[src/rtl/sram_fill_seq.sv]
// RAM fill sequencer: writes a mode-selected pattern to every address, paced by tick.
// Define SRAM_FILL_VERIFY_EN to add a read-back pass that flags the first mismatching address.
module sram_fill_seq #(
   parameter int AW     = 5,
   parameter int DW     = 4,
   parameter int RD_LAT = 2
) (
   input  logic          clk,
   input  logic          rstn,
   input  logic          start,
   input  logic          tick,
   input  logic [1:0]    mode,
   input  logic [DW-1:0] seed,
   output logic          wr_en,
   output logic [AW-1:0] wr_addr,
   output logic [DW-1:0] wr_data,
   output logic [AW-1:0] rd_addr,
   input  logic [DW-1:0] rd_q,
   output logic          busy,
   output logic          done,
   output logic          err,
   output logic [AW-1:0] err_addr
);
   typedef enum logic [1:0] {IDLE, WRITE, VERIFY, FINISH} state_t;

   state_t        state_reg, state_next;
   logic [AW-1:0] idx_reg;
   logic          wrap_reg;
   logic [1:0]    mode_reg;
   logic [DW-1:0] seed_reg;
   logic          wr_en_reg;
   logic [AW-1:0] wr_addr_reg;
   logic [DW-1:0] wr_data_reg;
   logic          busy_reg;
   logic          done_reg;
   logic          accept;
   logic          write_end;
   logic          verify_end;

   function automatic logic [DW-1:0] pattern(input logic [1:0] m, input logic [DW-1:0] s,
                                             input logic [AW-1:0] a);
      logic [DW-1:0] a_dw;
      a_dw = DW'(a);
      case (m)
         2'd0:    pattern = s;
         2'd1:    pattern = s + a_dw;
         2'd2:    pattern = a_dw;
         default: pattern = ~a_dw;
      endcase
   endfunction

   // FINISH is the done cycle, so a start seen there is ignored by construction.
   assign accept    = (state_reg == IDLE) && start;
   assign write_end = (state_reg == WRITE) && wrap_reg;

   always_ff @(posedge clk) begin
      if (!rstn) state_reg <= IDLE;
      else       state_reg <= state_next;
   end

   always_comb begin
      state_next = state_reg;
      case (state_reg)
         IDLE:    if (start) state_next = WRITE;
         WRITE: begin
            if (wrap_reg) begin
`ifdef SRAM_FILL_VERIFY_EN
               state_next = VERIFY;
`else
               state_next = FINISH;
`endif
            end
         end
         VERIFY:  if (verify_end) state_next = FINISH;
         FINISH:  state_next = IDLE;
         default: state_next = IDLE;
      endcase
   end

   // wrap_reg holds WRITE for one cycle after the last write so wr_en never overlaps another state.
   always_ff @(posedge clk) begin
      if (!rstn) begin
         idx_reg     <= '0;
         wrap_reg    <= 1'b0;
         mode_reg    <= '0;
         seed_reg    <= '0;
         wr_en_reg   <= 1'b0;
         wr_addr_reg <= '0;
         wr_data_reg <= '0;
         busy_reg    <= 1'b0;
         done_reg    <= 1'b0;
      end else begin
         wr_en_reg <= 1'b0;
         busy_reg  <= (state_next == WRITE) || (state_next == VERIFY);
         done_reg  <= (state_next == FINISH);
         if (accept) begin
            mode_reg <= mode;
            seed_reg <= seed;
            idx_reg  <= '0;
            wrap_reg <= 1'b0;
         end else if ((state_reg == WRITE) && !wrap_reg && tick) begin
            wr_en_reg   <= 1'b1;
            wr_addr_reg <= idx_reg;
            wr_data_reg <= pattern(mode_reg, seed_reg, idx_reg);
            idx_reg     <= idx_reg + AW'(1);
            if (idx_reg == '1) wrap_reg <= 1'b1;
         end
      end
   end

   assign wr_en   = wr_en_reg;
   assign wr_addr = wr_addr_reg;
   assign wr_data = wr_data_reg;
   assign busy    = busy_reg;
   assign done    = done_reg;

`ifdef SRAM_FILL_VERIFY_EN
   logic          scan_reg;
   logic [AW-1:0] rd_addr_reg;
   logic          err_reg;
   logic [AW-1:0] err_addr_reg;
   logic          pipe_vld  [RD_LAT];
   logic [AW-1:0] pipe_addr [RD_LAT];
   logic          cmp_vld;
   logic [AW-1:0] cmp_addr;

   // Tail of the pipe lines up with rd_q for the address issued RD_LAT cycles earlier.
   assign cmp_vld    = pipe_vld[RD_LAT-1];
   assign cmp_addr   = pipe_addr[RD_LAT-1];
   assign verify_end = cmp_vld && (cmp_addr == '1);

   always_ff @(posedge clk) begin
      if (!rstn) begin
         for (int i = 0; i < RD_LAT; i++) begin
            pipe_vld[i]  <= 1'b0;
            pipe_addr[i] <= '0;
         end
      end else begin
         pipe_vld[0]  <= (state_reg == VERIFY) && scan_reg;
         pipe_addr[0] <= rd_addr_reg;
         for (int i = 1; i < RD_LAT; i++) begin
            pipe_vld[i]  <= pipe_vld[i-1];
            pipe_addr[i] <= pipe_addr[i-1];
         end
      end
   end

   always_ff @(posedge clk) begin
      if (!rstn) begin
         scan_reg     <= 1'b0;
         rd_addr_reg  <= '0;
         err_reg      <= 1'b0;
         err_addr_reg <= '0;
      end else begin
         if (write_end) begin
            scan_reg    <= 1'b1;
            rd_addr_reg <= '0;
         end else if ((state_reg == VERIFY) && scan_reg) begin
            if (rd_addr_reg == '1) scan_reg <= 1'b0;
            else                   rd_addr_reg <= rd_addr_reg + AW'(1);
         end
         if (accept) begin
            err_reg      <= 1'b0;
            err_addr_reg <= '0;
         end else if (cmp_vld && !err_reg && (rd_q != pattern(mode_reg, seed_reg, cmp_addr))) begin
            err_reg      <= 1'b1;
            err_addr_reg <= cmp_addr;
         end
      end
   end

   assign rd_addr  = rd_addr_reg;
   assign err      = err_reg;
   assign err_addr = err_addr_reg;
`else
   logic unused_rd_q;
   assign unused_rd_q = ^rd_q;
   assign verify_end  = 1'b0;
   assign rd_addr     = '0;
   assign err         = 1'b0;
   assign err_addr    = '0;
`endif
endmodule
[config.mk]
export PLATFORM = asap7
export DESIGN_NAME = sram_fill_seq
export DESIGN_NICKNAME = d
export VERILOG_FILES = /design/src/rtl/sram_fill_seq.sv
export SDC_FILE = /design/constraint.sdc
export NUM_CORES = 1
export LEC_CHECK = 0
export BUFFER_PORTS_ARGS = -buffer_cell BUFx2_ASAP7_75t_R
export CORE_MARGIN = 1
export CORE_UTILIZATION = 45
export CORNER = WC
export DETAILED_ROUTE_END_ITERATION = 16
export PLACE_DENSITY = 0.69
export SLEW_MARGIN = 40
export SYNTH_ARGS = -nofsm -noshare
export SYNTH_HDL_FRONTEND = slang
export SYNTH_SLANG_ARGS = --single-unit
[constraint.sdc]
# times in ps, capacitances in fF
create_clock -name clk -period 780 [get_ports clk]
set_input_delay 78 -clock clk [delete_from_list [all_inputs] [get_ports clk]]
set_output_delay 78 -clock clk [all_outputs]
set_load 10 [all_outputs]
==> results.ini, run 1 <==
[layout]
final_nets=199
fillCellCount=250
drive_gt1_share_pct=36.6
multiInputGateArea_um2=9.61
insertedDiodeCount=0
finalInstanceArea_um2=22.5
area_delta_synth_final_pct=6.95
regArea_um2=7.58

[placement]
portBuffers=21
hpwl_um=251
place_area_um2=22.0
gp_congestion=0.483

[logic_synthesis]
syn_avg_cell_area_um2=0.117
synth_comb_area_leader=compound AO/OA/AOI/OAI gates
synth-seq-cells=26
synth_cells=179
synth_most_common_cell=BUFx2
synth_top_area_share_pct=36.1
synthXorXnorAreaFrac_pct=1.60
ys_types=28
synth_compound_area_share_pct=22.1
synth_warnings=1
ys_async_sr_fraction_pct=0
synthAdderAreaFrac_pct=0.972
yosys.area.top_type=DFFHQNx1
ys.flop_type=DFFHQNx1
syn_area_um2=21.0
ys_top_cells_by_area=DFFHQNx1 36%, BUFx2 11%, OA211x2 8.9%
ys_top_cells_by_count=31 x BUFx2, 26 x DFFHQNx1, 25 x INVx1, 18 x NAND2x1, 16 x OA211x2
ys_seq_area_share_pct=36.1
synth-simple-area-share_pct=21.1

[min_path]
hold_path_class=input pin to flop
hold_start=seed[2]
hold-path-endpoint=seed_reg[2]$_SDFFE_PN0P_
whs_path_depth=2

[floorplan]
start_util_pct=45.7
die_area_um2=78.0
rows=25
die_h_um=8.83
die_w_um=8.83
pin_count=37
fp.coreArea_um2=45.9

[timing]
worst_pin_slew_ps=147
setup_viol=0
slew-limit-headroom_pct=54.0
fmax_mhz=2300
fin_crit_ps=434
slew_viol_final=0
clock_skew_ps=7.18
tns_ps=0
hold_violations=0
rsz0062_at_grt=no
fin_crit_sh_pct=55.6

[power]
powerDensity_nw_per_um2=2830
leakage_nw=259
ir_drop_mv=0.608

[global_route]
use_m2_pct=9.99
grt_start_max_net_pins=26
grt_overflow_total=0
grt_pass1_wl_um=526
m4_usage_pct=1.60
grt.total_usage_pct=5.20
m3_usage_pct=10.4
top_usage_layer=M3
grt_pass1_vias=1278

[status]
status=finished clean

[critical_path]
path_buf_inv=0
worstPathMaxFanout=7
rrSetupSlack_ps=346
worstSetupStartpointType=flop
critical_path_class=flop to flop
crit_slowest_cell=DFFHQNx1
cpMostUsedCell=AO21x1
critPathCaptureType=flop
arrival_ps=497
slowest_delay_ps=125
timing.rr.start=idx_reg[0]$_SDFFE_PP0P_
path_cells=OR2x2 -> FAx1 -> OR2x2 -> AO21x1 -> AO21x1 -> AO21x1 -> OA211x2
cp.required_ps=843
worstReg2RegEnd=wr_data[2]$_SDFFE_PN0P_
worstRegToRegCells=7
crit_family=flip-flops

[cts]
clock_path_buffers=2
clk_latency_ps=76
clock_sinks=26
cts_tree=done
clk_pin_slew_ps=69
cts-buffers-inserted=3
cts_max_level=1
cts_hold_buffers=0
cts.repair.resized=0
post-cts-setup-buffers=0
root_buffer=BUFx2

[drt]
via_count=1335
drt-initial-drc-count=23
route.detailed.drc=0
ant_nets=0
first_pass_iters=4
vias_per_cell=5.73
wire_per_inst_um=1.37
drt_wl_total_um=320

[run]
cap_violations=0

## worst register-to-register path: stages, from the launching register on
cell and delay, ps:
DFFHQNx1 125, OR2x2 52, FAx1 69, OR2x2 57, AO21x1 28, AO21x1 27
AO21x1 25, OA211x2 37
## how the worst max path moves through the flow
| stage | from | to | slack [ps] | cells past startpoint |
|---|---|---|---|---|
| after floorplan | idx_reg[0]$_SDFFE_PP0P_ | wr_data[2]$_SDFFE_PN0P_ | 348 | 8 |
| after global placement | idx_reg[0]$_SDFFE_PP0P_ | wr_data[2]$_SDFFE_PN0P_ | 358 | 7 |
| after detailed placement | idx_reg[0]$_SDFFE_PP0P_ | wr_data[2]$_SDFFE_PN0P_ | 350 | 7 |
| after CTS | idx_reg[0]$_SDFFE_PP0P_ | wr_data[2]$_SDFFE_PN0P_ | 345 | 7 |
| after global routing | idx_reg[0]$_SDFFE_PP0P_ | wr_data[2]$_SDFFE_PN0P_ | 333 | 7 |
| final | idx_reg[0]$_SDFFE_PP0P_ | wr_data[2]$_SDFFE_PN0P_ | 346 | 7 |
## cell families (layout without fill, tap and decap cells)
group / after synthesis / in the layout
compound gates: 41 / 41
xor+xnor: 2 / 2
fa+ha+maj: 1 / 1
buf+inv: 61 / 55
flops: 26 / 26
other cells: 1 / 11
simple gates: 47 / 47
## power breakdown
part	internal, mW	switching (mW)	total, mW
combinational	0.00573	0.0102	0.0161
sequential	0.0327	0.00151	0.0343
clock	0.00361	0.00943	0.0130
total	0.0421	0.0211	0.0634
## final cells by class
| type | instances | area share [%] |
|---|---|---|
| inverters | 26 | 5.13 |
| flip-flops and latches | 26 | 33.8 |
| clock inverters | 1 | 0.325 |
| well taps | 50 | 6.49 |
| tie cells | 11 | 2.14 |
| clock buffers | 3 | 0.974 |
| repair buffers | 25 | 8.38 |
| multi-input cells | 91 | 42.8 |
## per-stage QoR
stage               power (mW)  hold slack, ps  worst slack [ps]  util (%)  std cells
detailed placement      0.0514            95.2               350      47.9        227
finish                  0.0634            38.9               346      48.9        233
global placement        0.0509            89.5               358      47.5        225
floorplan               0.0511            85.3               348         -        189
CTS                     0.0634            37.2               345      48.5        231
global route            0.0655            32.3               333      48.9        233
## layout by cell type (no fill, tap or decap), types with 9 or more instances in the layout
cell / count
DFFHQNx1: 26
OA211x2: 16
BUFx2: 24
OA21x2: 10
NAND2x1: 18
INVx1: 25
AO21x1: 9
TIELOx1: 11
## routing by layer
metal  wire length [um]  share of wire (%)
M2                  116                 36
M3                  160                 50
M4                   24                7.5
M5                   20                6.3
M6                    0                  0
M7                    0                  0
(Power assumes the default switching activity.)
==> run 2, diff against run 1 <==
Settings changed: PLACE_DENSITY 0.69 to 0.72.
Clock period 780 ps to 375 ps, I/O delays scaled along.
==> results.ini, run 2 (synthesized netlist as in run 1, its figures left out) <==
[critical_path]
rrSetupSlack_ps=-2  ; was 346 ps
arrival_ps=431  ; was 497 ps
critPathCaptureType=flop  ; unchanged
path_cells=BUFx3 -> OR5x1 -> OR4x1 -> OAI21x1 -> AND3x2  ; was OR2x2 -> FAx1 -> OR2x2 -> AO21x1 -> AO21x1 -> AO21x1 -> OA211x2
cp.required_ps=429  ; was 843 ps
worstSetupStartpointType=flop  ; unchanged
worstReg2RegEnd=wrap_reg$_SDFFE_PP0P_  ; was wr_data[2]$_SDFFE_PN0P_
timing.rr.start=idx_reg[0]$_SDFFE_PP0P_  ; unchanged
worstRegToRegCells=5  ; was 7
crit_cells=5  ; was 7
cp-endpoint=wrap_reg$_SDFFE_PP0P_  ; was wr_data[2]$_SDFFE_PN0P_
crit_family=simple AND/OR/NAND/NOR gates  ; was flip-flops
critical_path_class=flop to flop  ; unchanged
slowest_delay_ps=94  ; was 125 ps
path_buf_inv=1  ; was 0
worstPathMaxFanout=4  ; was 7
crit_slowest_cell=DFFHQNx1  ; unchanged
startpoint=idx_reg[0]$_SDFFE_PP0P_  ; unchanged

[floorplan]
rows=25  ; unchanged
die_area_um2=78.0  ; unchanged
pin_count=37  ; unchanged
fp.coreArea_um2=45.9  ; unchanged
start_util_pct=45.7  ; unchanged
die_w_um=8.83  ; unchanged
die_h_um=8.83  ; unchanged

[timing]
whs_ps=6.63  ; was 38.9 ps
fin_crit_sh_pct=100  ; was 55.6%
setup_viol=3  ; was 0
rsz0062_at_grt=yes  ; was no
fin_crit_ps=377  ; was 434 ps
slew_viol_final=0  ; unchanged
clock_skew_ps=6.95  ; was 7.18 ps
hold_violations=0  ; unchanged
worst_pin_slew_ps=119  ; was 147 ps
slew-limit-headroom_pct=62.7  ; was 54.0%
setup_slack_ps=-1.60  ; was 346 ps
fmax_mhz=2660  ; was 2300 MHz

[status]
violations=negative setup slack
status=complete, but fails checks  ; was finished clean

[placement]
gp_congestion=0.485  ; was 0.483
portBuffers=21  ; unchanged
hpwl_um=255  ; was 251 um
dp.cells=239  ; was 227

[power]
powerDensity_nw_per_um2=5470  ; was 2830 nW/um2
ir_drop_mv=1.39  ; was 0.608 mV
leakage_nw=288  ; was 259 nW

[cts]
root_buffer=BUFx2  ; unchanged
cts_max_level=1  ; unchanged
clock_path_buffers=2  ; unchanged
clock_sinks=26  ; unchanged
clk_latency_ps=74  ; was 76 ps
cts-buffers-inserted=3  ; unchanged
cts_tree=done  ; unchanged
clk_pin_slew_ps=63  ; was 69 ps

[global_route]
grt_pass1_vias=1352  ; was 1,278
top_usage_layer=M2  ; was M3
grt.total_usage_pct=5.38  ; was 5.20%
grt_overflow_total=0  ; unchanged
grt_start_max_net_pins=26  ; unchanged
m4_usage_pct=1.81  ; was 1.60%
use_m2_pct=10.8  ; was 9.99%
grt_pass1_wl_um=545  ; was 526 um
m3_usage_pct=10.6  ; was 10.4%

[drt]
drt_wl_total_um=326  ; was 320 um
first_pass_iters=2  ; was 4
vias_per_cell=5.67  ; was 5.73
drt-initial-drc-count=41  ; was 23
ant_nets=0  ; unchanged
wire_per_inst_um=1.29  ; was 1.37 um
route.detailed.drc=0  ; unchanged
via_count=1430  ; was 1,335

[layout]
final_cell_mix=43 x BUFx2, 26 x DFFHQNx1, 25 x INVx1  ; was 26 x DFFHQNx1, 25 x INVx1, 24 x BUFx2
drive_gt1_share_pct=42.6  ; was 36.6%
fin_cells=252  ; was 233
mostFrequentLayoutCell=BUFx2  ; was DFFHQNx1
insertedDiodeCount=0  ; unchanged
fillCellCount=261  ; was 250
final_nets=219  ; was 199
area_delta_synth_final_pct=13.9  ; was 6.95%

[run]
cap_violations=0  ; unchanged

[min_path]
hold_path_class=input pin to flop  ; unchanged

[run 2: cell types whose count changed in the layout (fill, tap and decap cells not counted), sizes merged]
cell,before,now
BUF,28,48
INV,27,26
[run 2: worst min-delay path by stage]
| stage | from | depth (start not counted) | endpoint | slack, ps |
|---|---|---|---|---|
| 4_1_cts | seed[0] | 2 | seed_reg[0]$_SDFFE_PN0P_ | 0.2 |
| 6_report | start | 2 | state_reg[0]$_SDFF_PN0_ | 7 |
| 3_3_place_gp | wr_data[3]$_SDFFE_PN0P_ | 1 | wr_data[3]$_SDFFE_PN0P_ | 90 |
| 2_1_floorplan | tick | 2 | wr_data[3]$_SDFFE_PN0P_ | 78 |
| 5_1_grt | start | 2 | state_reg[0]$_SDFF_PN0_ | 2 |
| 3_5_place_dp | wr_data[3]$_SDFFE_PN0P_ | 1 | wr_data[3]$_SDFFE_PN0P_ | 91 |
[run 2: report_power, final]
group | internal [mW] | switching [mW]
Combinational | 0.0133 | 0.0229
Sequential | 0.0680 | 0.00180
Clock | 0.00652 | 0.0180
Total | 0.0879 | 0.0426
[run 2: cell type report]
cell class | count | area (um2) | share of cell area [%]
tie cells | 11 | 0.481 | 2.01
well taps | 50 | 1.46 | 6.10
flip-flops and latches | 26 | 7.58 | 31.7
inverters | 26 | 1.15 | 4.82
clock buffers | 3 | 0.219 | 0.915
multi-input cells | 91 | 9.61 | 40.2
repair buffers | 45 | 3.41 | 14.3
[run 2: repair_timing]
| action | 4_1_cts | 5_1_grt |
|---|---|---|
| hold buffers | 0 | 6 |
| setup buffers | 3 | 1 |
| pin swaps | 4 | 7 |
| gates resized for setup | 1 | 2 |
| setup endpoints to repair | 3 | 4 |
| endpoints found under the hold margin | 0 | 6 |
[run 2: routing by layer]
metal	wire length [um]	up-vias
M7	0	-
M5	20	0
M6	0	0
M3	160	66
M1	-	601
M2	119	741
M4	26	22
[run 2: through the flow]
| stage | instance area [um2] | setup WS, ps | power (mW) | utilization (%) | setup TNS (ps) |
|---|---|---|---|---|---|
| 5_1_grt | 23.9 | -10.9 | 0.135 | 52.1 | -35.4 |
| 6_report | 23.9 | -1.60 | 0.131 | 52.1 | -2.72 |
| 4_1_cts | 23.3 | -14.2 | 0.130 | 50.8 | -30.2 |
| 3_5_place_dp | 22.9 | -9.41 | 0.108 | 49.8 | -18.6 |
| 3_3_place_gp | 22.9 | -4.95 | 0.107 | 49.8 | -5.96 |
| 2_1_floorplan | 21.4 | -56.6 | 0.106 | - | -76.9 |
==> run 3, diff against run 2 <==
Settings changed: CORE_MARGIN 1 to 1.5.
==> results.ini, run 3 (synthesized netlist as in run 1, its figures left out) <==
[status]
status=complete, but fails checks  ; unchanged
violations=negative setup slack  ; unchanged

[critical_path]
rrSetupSlack_ps=-7  ; was -2 ps
crit_slowest_cell=DFFHQNx1  ; unchanged
worstRegToRegCells=6  ; was 5
cpMostUsedCell=BUFx3
worstPathMaxFanout=3  ; was 4
critical_path_class=flop to flop  ; unchanged
timing.rr.start=idx_reg[0]$_SDFFE_PP0P_  ; unchanged
critPathCaptureType=flop  ; unchanged
cp.required_ps=428  ; was 429 ps
arrival_ps=436  ; was 431 ps
worstSetupStartpointType=flop  ; unchanged
worstReg2RegEnd=idx_reg[3]$_SDFFE_PP0P_  ; was wrap_reg$_SDFFE_PP0P_
slowest_delay_ps=94  ; about the same
path_cells=BUFx3 -> OR5x1 -> BUFx3 -> OR3x1 -> NAND2x1 -> AND4x1  ; was BUFx3 -> OR5x1 -> OR4x1 -> OAI21x1 -> AND3x2
startpoint=idx_reg[0]$_SDFFE_PP0P_  ; unchanged

[floorplan]
start_util_pct=47.6  ; was 45.7%
die_h_um=9.83  ; was 8.83 um
die_area_um2=96.6  ; was 78.0 um2
die_w_um=9.83  ; was 8.83 um
pin_count=37  ; unchanged
rows=24  ; was 25
fp.coreArea_um2=44.1  ; was 45.9 um2

[run]
cap_violations=0  ; unchanged

[layout]
multiInputGateArea_um2=9.61  ; unchanged
area_delta_synth_final_pct=16.5  ; was 13.9%
final_cell_mix=48 x BUFx2, 26 x DFFHQNx1, 25 x INVx1  ; was 43 x BUFx2, 26 x DFFHQNx1, 25 x INVx1
insertedDiodeCount=0  ; unchanged
fillCellCount=244  ; was 261
final_nets=226  ; was 219
regArea_um2=7.58  ; unchanged
mostFrequentLayoutCell=BUFx2  ; unchanged
drive_gt1_share_pct=44.8  ; was 42.6%

[timing]
fmax_mhz=2610  ; was 2660 MHz
slew_viol_final=0  ; unchanged
setup_viol=2  ; was 3
rsz0062_at_grt=yes  ; unchanged
slew-limit-headroom_pct=56.8  ; was 62.7%
fin_crit_sh_pct=102  ; was 100%
fin_crit_ps=382  ; was 377 ps
tns_ps=-8.90  ; was -2.72 ps
worst_pin_slew_ps=138  ; was 119 ps
setup_slack_ps=-7.46  ; was -1.60 ps
clock_skew_ps=8.03  ; was 6.95 ps
hold_violations=0  ; unchanged

[power]
powerDensity_nw_per_um2=5570  ; was 5470 nW/um2
leakage_nw=299  ; was 288 nW
ir_drop_mv=1.25  ; was 1.39 mV
design_power_total_mw=0.136  ; was 0.131 mW

[cts]
clock_path_buffers=2  ; unchanged
cts-buffers-inserted=3  ; unchanged
root_buffer=BUFx2  ; unchanged
clk_pin_slew_ps=68  ; was 63 ps
clock_sinks=26  ; unchanged
cts_tree=done  ; unchanged
clk_latency_ps=75  ; was 74 ps
cts_max_level=1  ; unchanged

[drt]
drt-initial-drc-count=63  ; was 41
drt_wl_total_um=372  ; was 326 um
first_pass_iters=2  ; unchanged
route.detailed.drc=0  ; unchanged
vias_per_cell=5.74  ; was 5.67
ant_nets=0  ; unchanged
via_count=1481  ; was 1,430
wire_per_inst_um=1.44  ; was 1.29 um

[global_route]
grt.total_usage_pct=4.78  ; was 5.38%
grt_pass1_wl_um=612  ; was 545 um
grt_pass1_vias=1432  ; was 1,352
grt_start_max_net_pins=26  ; unchanged
grt_overflow_total=0  ; unchanged

[min_path]
hold_start=rstn  ; was start
hold-path-endpoint=idx_reg[0]$_SDFFE_PP0P_  ; was state_reg[0]$_SDFF_PN0_
whs_path_depth=2  ; unchanged
hold_path_class=input pin to flop  ; unchanged

[placement]
gp_congestion=0.487  ; was 0.485
hpwl_um=294  ; was 255 um
portBuffers=21  ; unchanged

## run 3: cell types whose count changed in the layout (fill, tap and decap cells not counted), sizes merged
cell,change
BUF,+8
## run 3: cell type report
type                    count  share of cell area (%)
multi-input cells          91                    39.3
inverters                  26                    4.71
well taps                  48                    5.72
tie cells                  11                    1.97
repair buffers             52                    15.9
clock buffers               4                    1.37
flip-flops and latches     26                    31.0
## run 3: critical path: cells and delay by family (launching register included)
family	cells	cell delay (ps)
buffers and inverters	2	74
flip-flops	1	94
AND/OR/NAND/NOR	4	191
## run 3: per-stage QoR
stage / hold WS [ps] / cells / instance area [um2] / util (%) / worst slack [ps]
after floorplan: 78.3 / 189 / 21.4 / - / -56.6
after global placement: 89.4 / 239 / 23.0 / 52.1 / -4.96
after detailed placement: 91.7 / 239 / 23.0 / 52.1 / -13.6
after CTS: 3.63 / 257 / 24.4 / 55.3 / -10.4
after global routing: 19.4 / 258 / 24.5 / 55.5 / -12.2
final: 22.2 / 258 / 24.5 / 55.5 / -7.46
## run 3: layer usage
layer / GRT usage, % / wire [um] / vias up
M7: 0 / 0 / -
M6: 0 / 0 / 0
M5: 2.65 / 21 / 0
M4: 1.53 / 32 / 19
M3: 9.83 / 184 / 79
M2: 9.26 / 133 / 768
M1: - / - / 615
## run 3: how the worst max path moves through the flow
stage | cells past startpoint | to
after global routing | 6 | idx_reg[3]$_SDFFE_PP0P_
after global placement | 7 | wr_data[2]$_SDFFE_PN0P_
after detailed placement | 7 | wr_data[2]$_SDFFE_PN0P_
after floorplan | 8 | wr_data[2]$_SDFFE_PN0P_
after CTS | 5 | idx_reg[4]$_SDFFE_PP0P_
final | 6 | idx_reg[3]$_SDFFE_PP0P_
## run 3: power by group
part / internal [mW] / switching (mW) / total [mW]
clock network: 0.0103 / 0.0189 / 0.0292
registers: 0.0681 / 0.00245 / 0.0706
logic: 0.0136 / 0.0225 / 0.0364
## run 3: timing repair
action	4_1_cts	5_1_grt
setup endpoints to repair	5	6
gates resized for setup	1	1
endpoints found under the hold margin	6	1
pin swaps	6	4
setup buffers	8	0
hold buffers	6	1
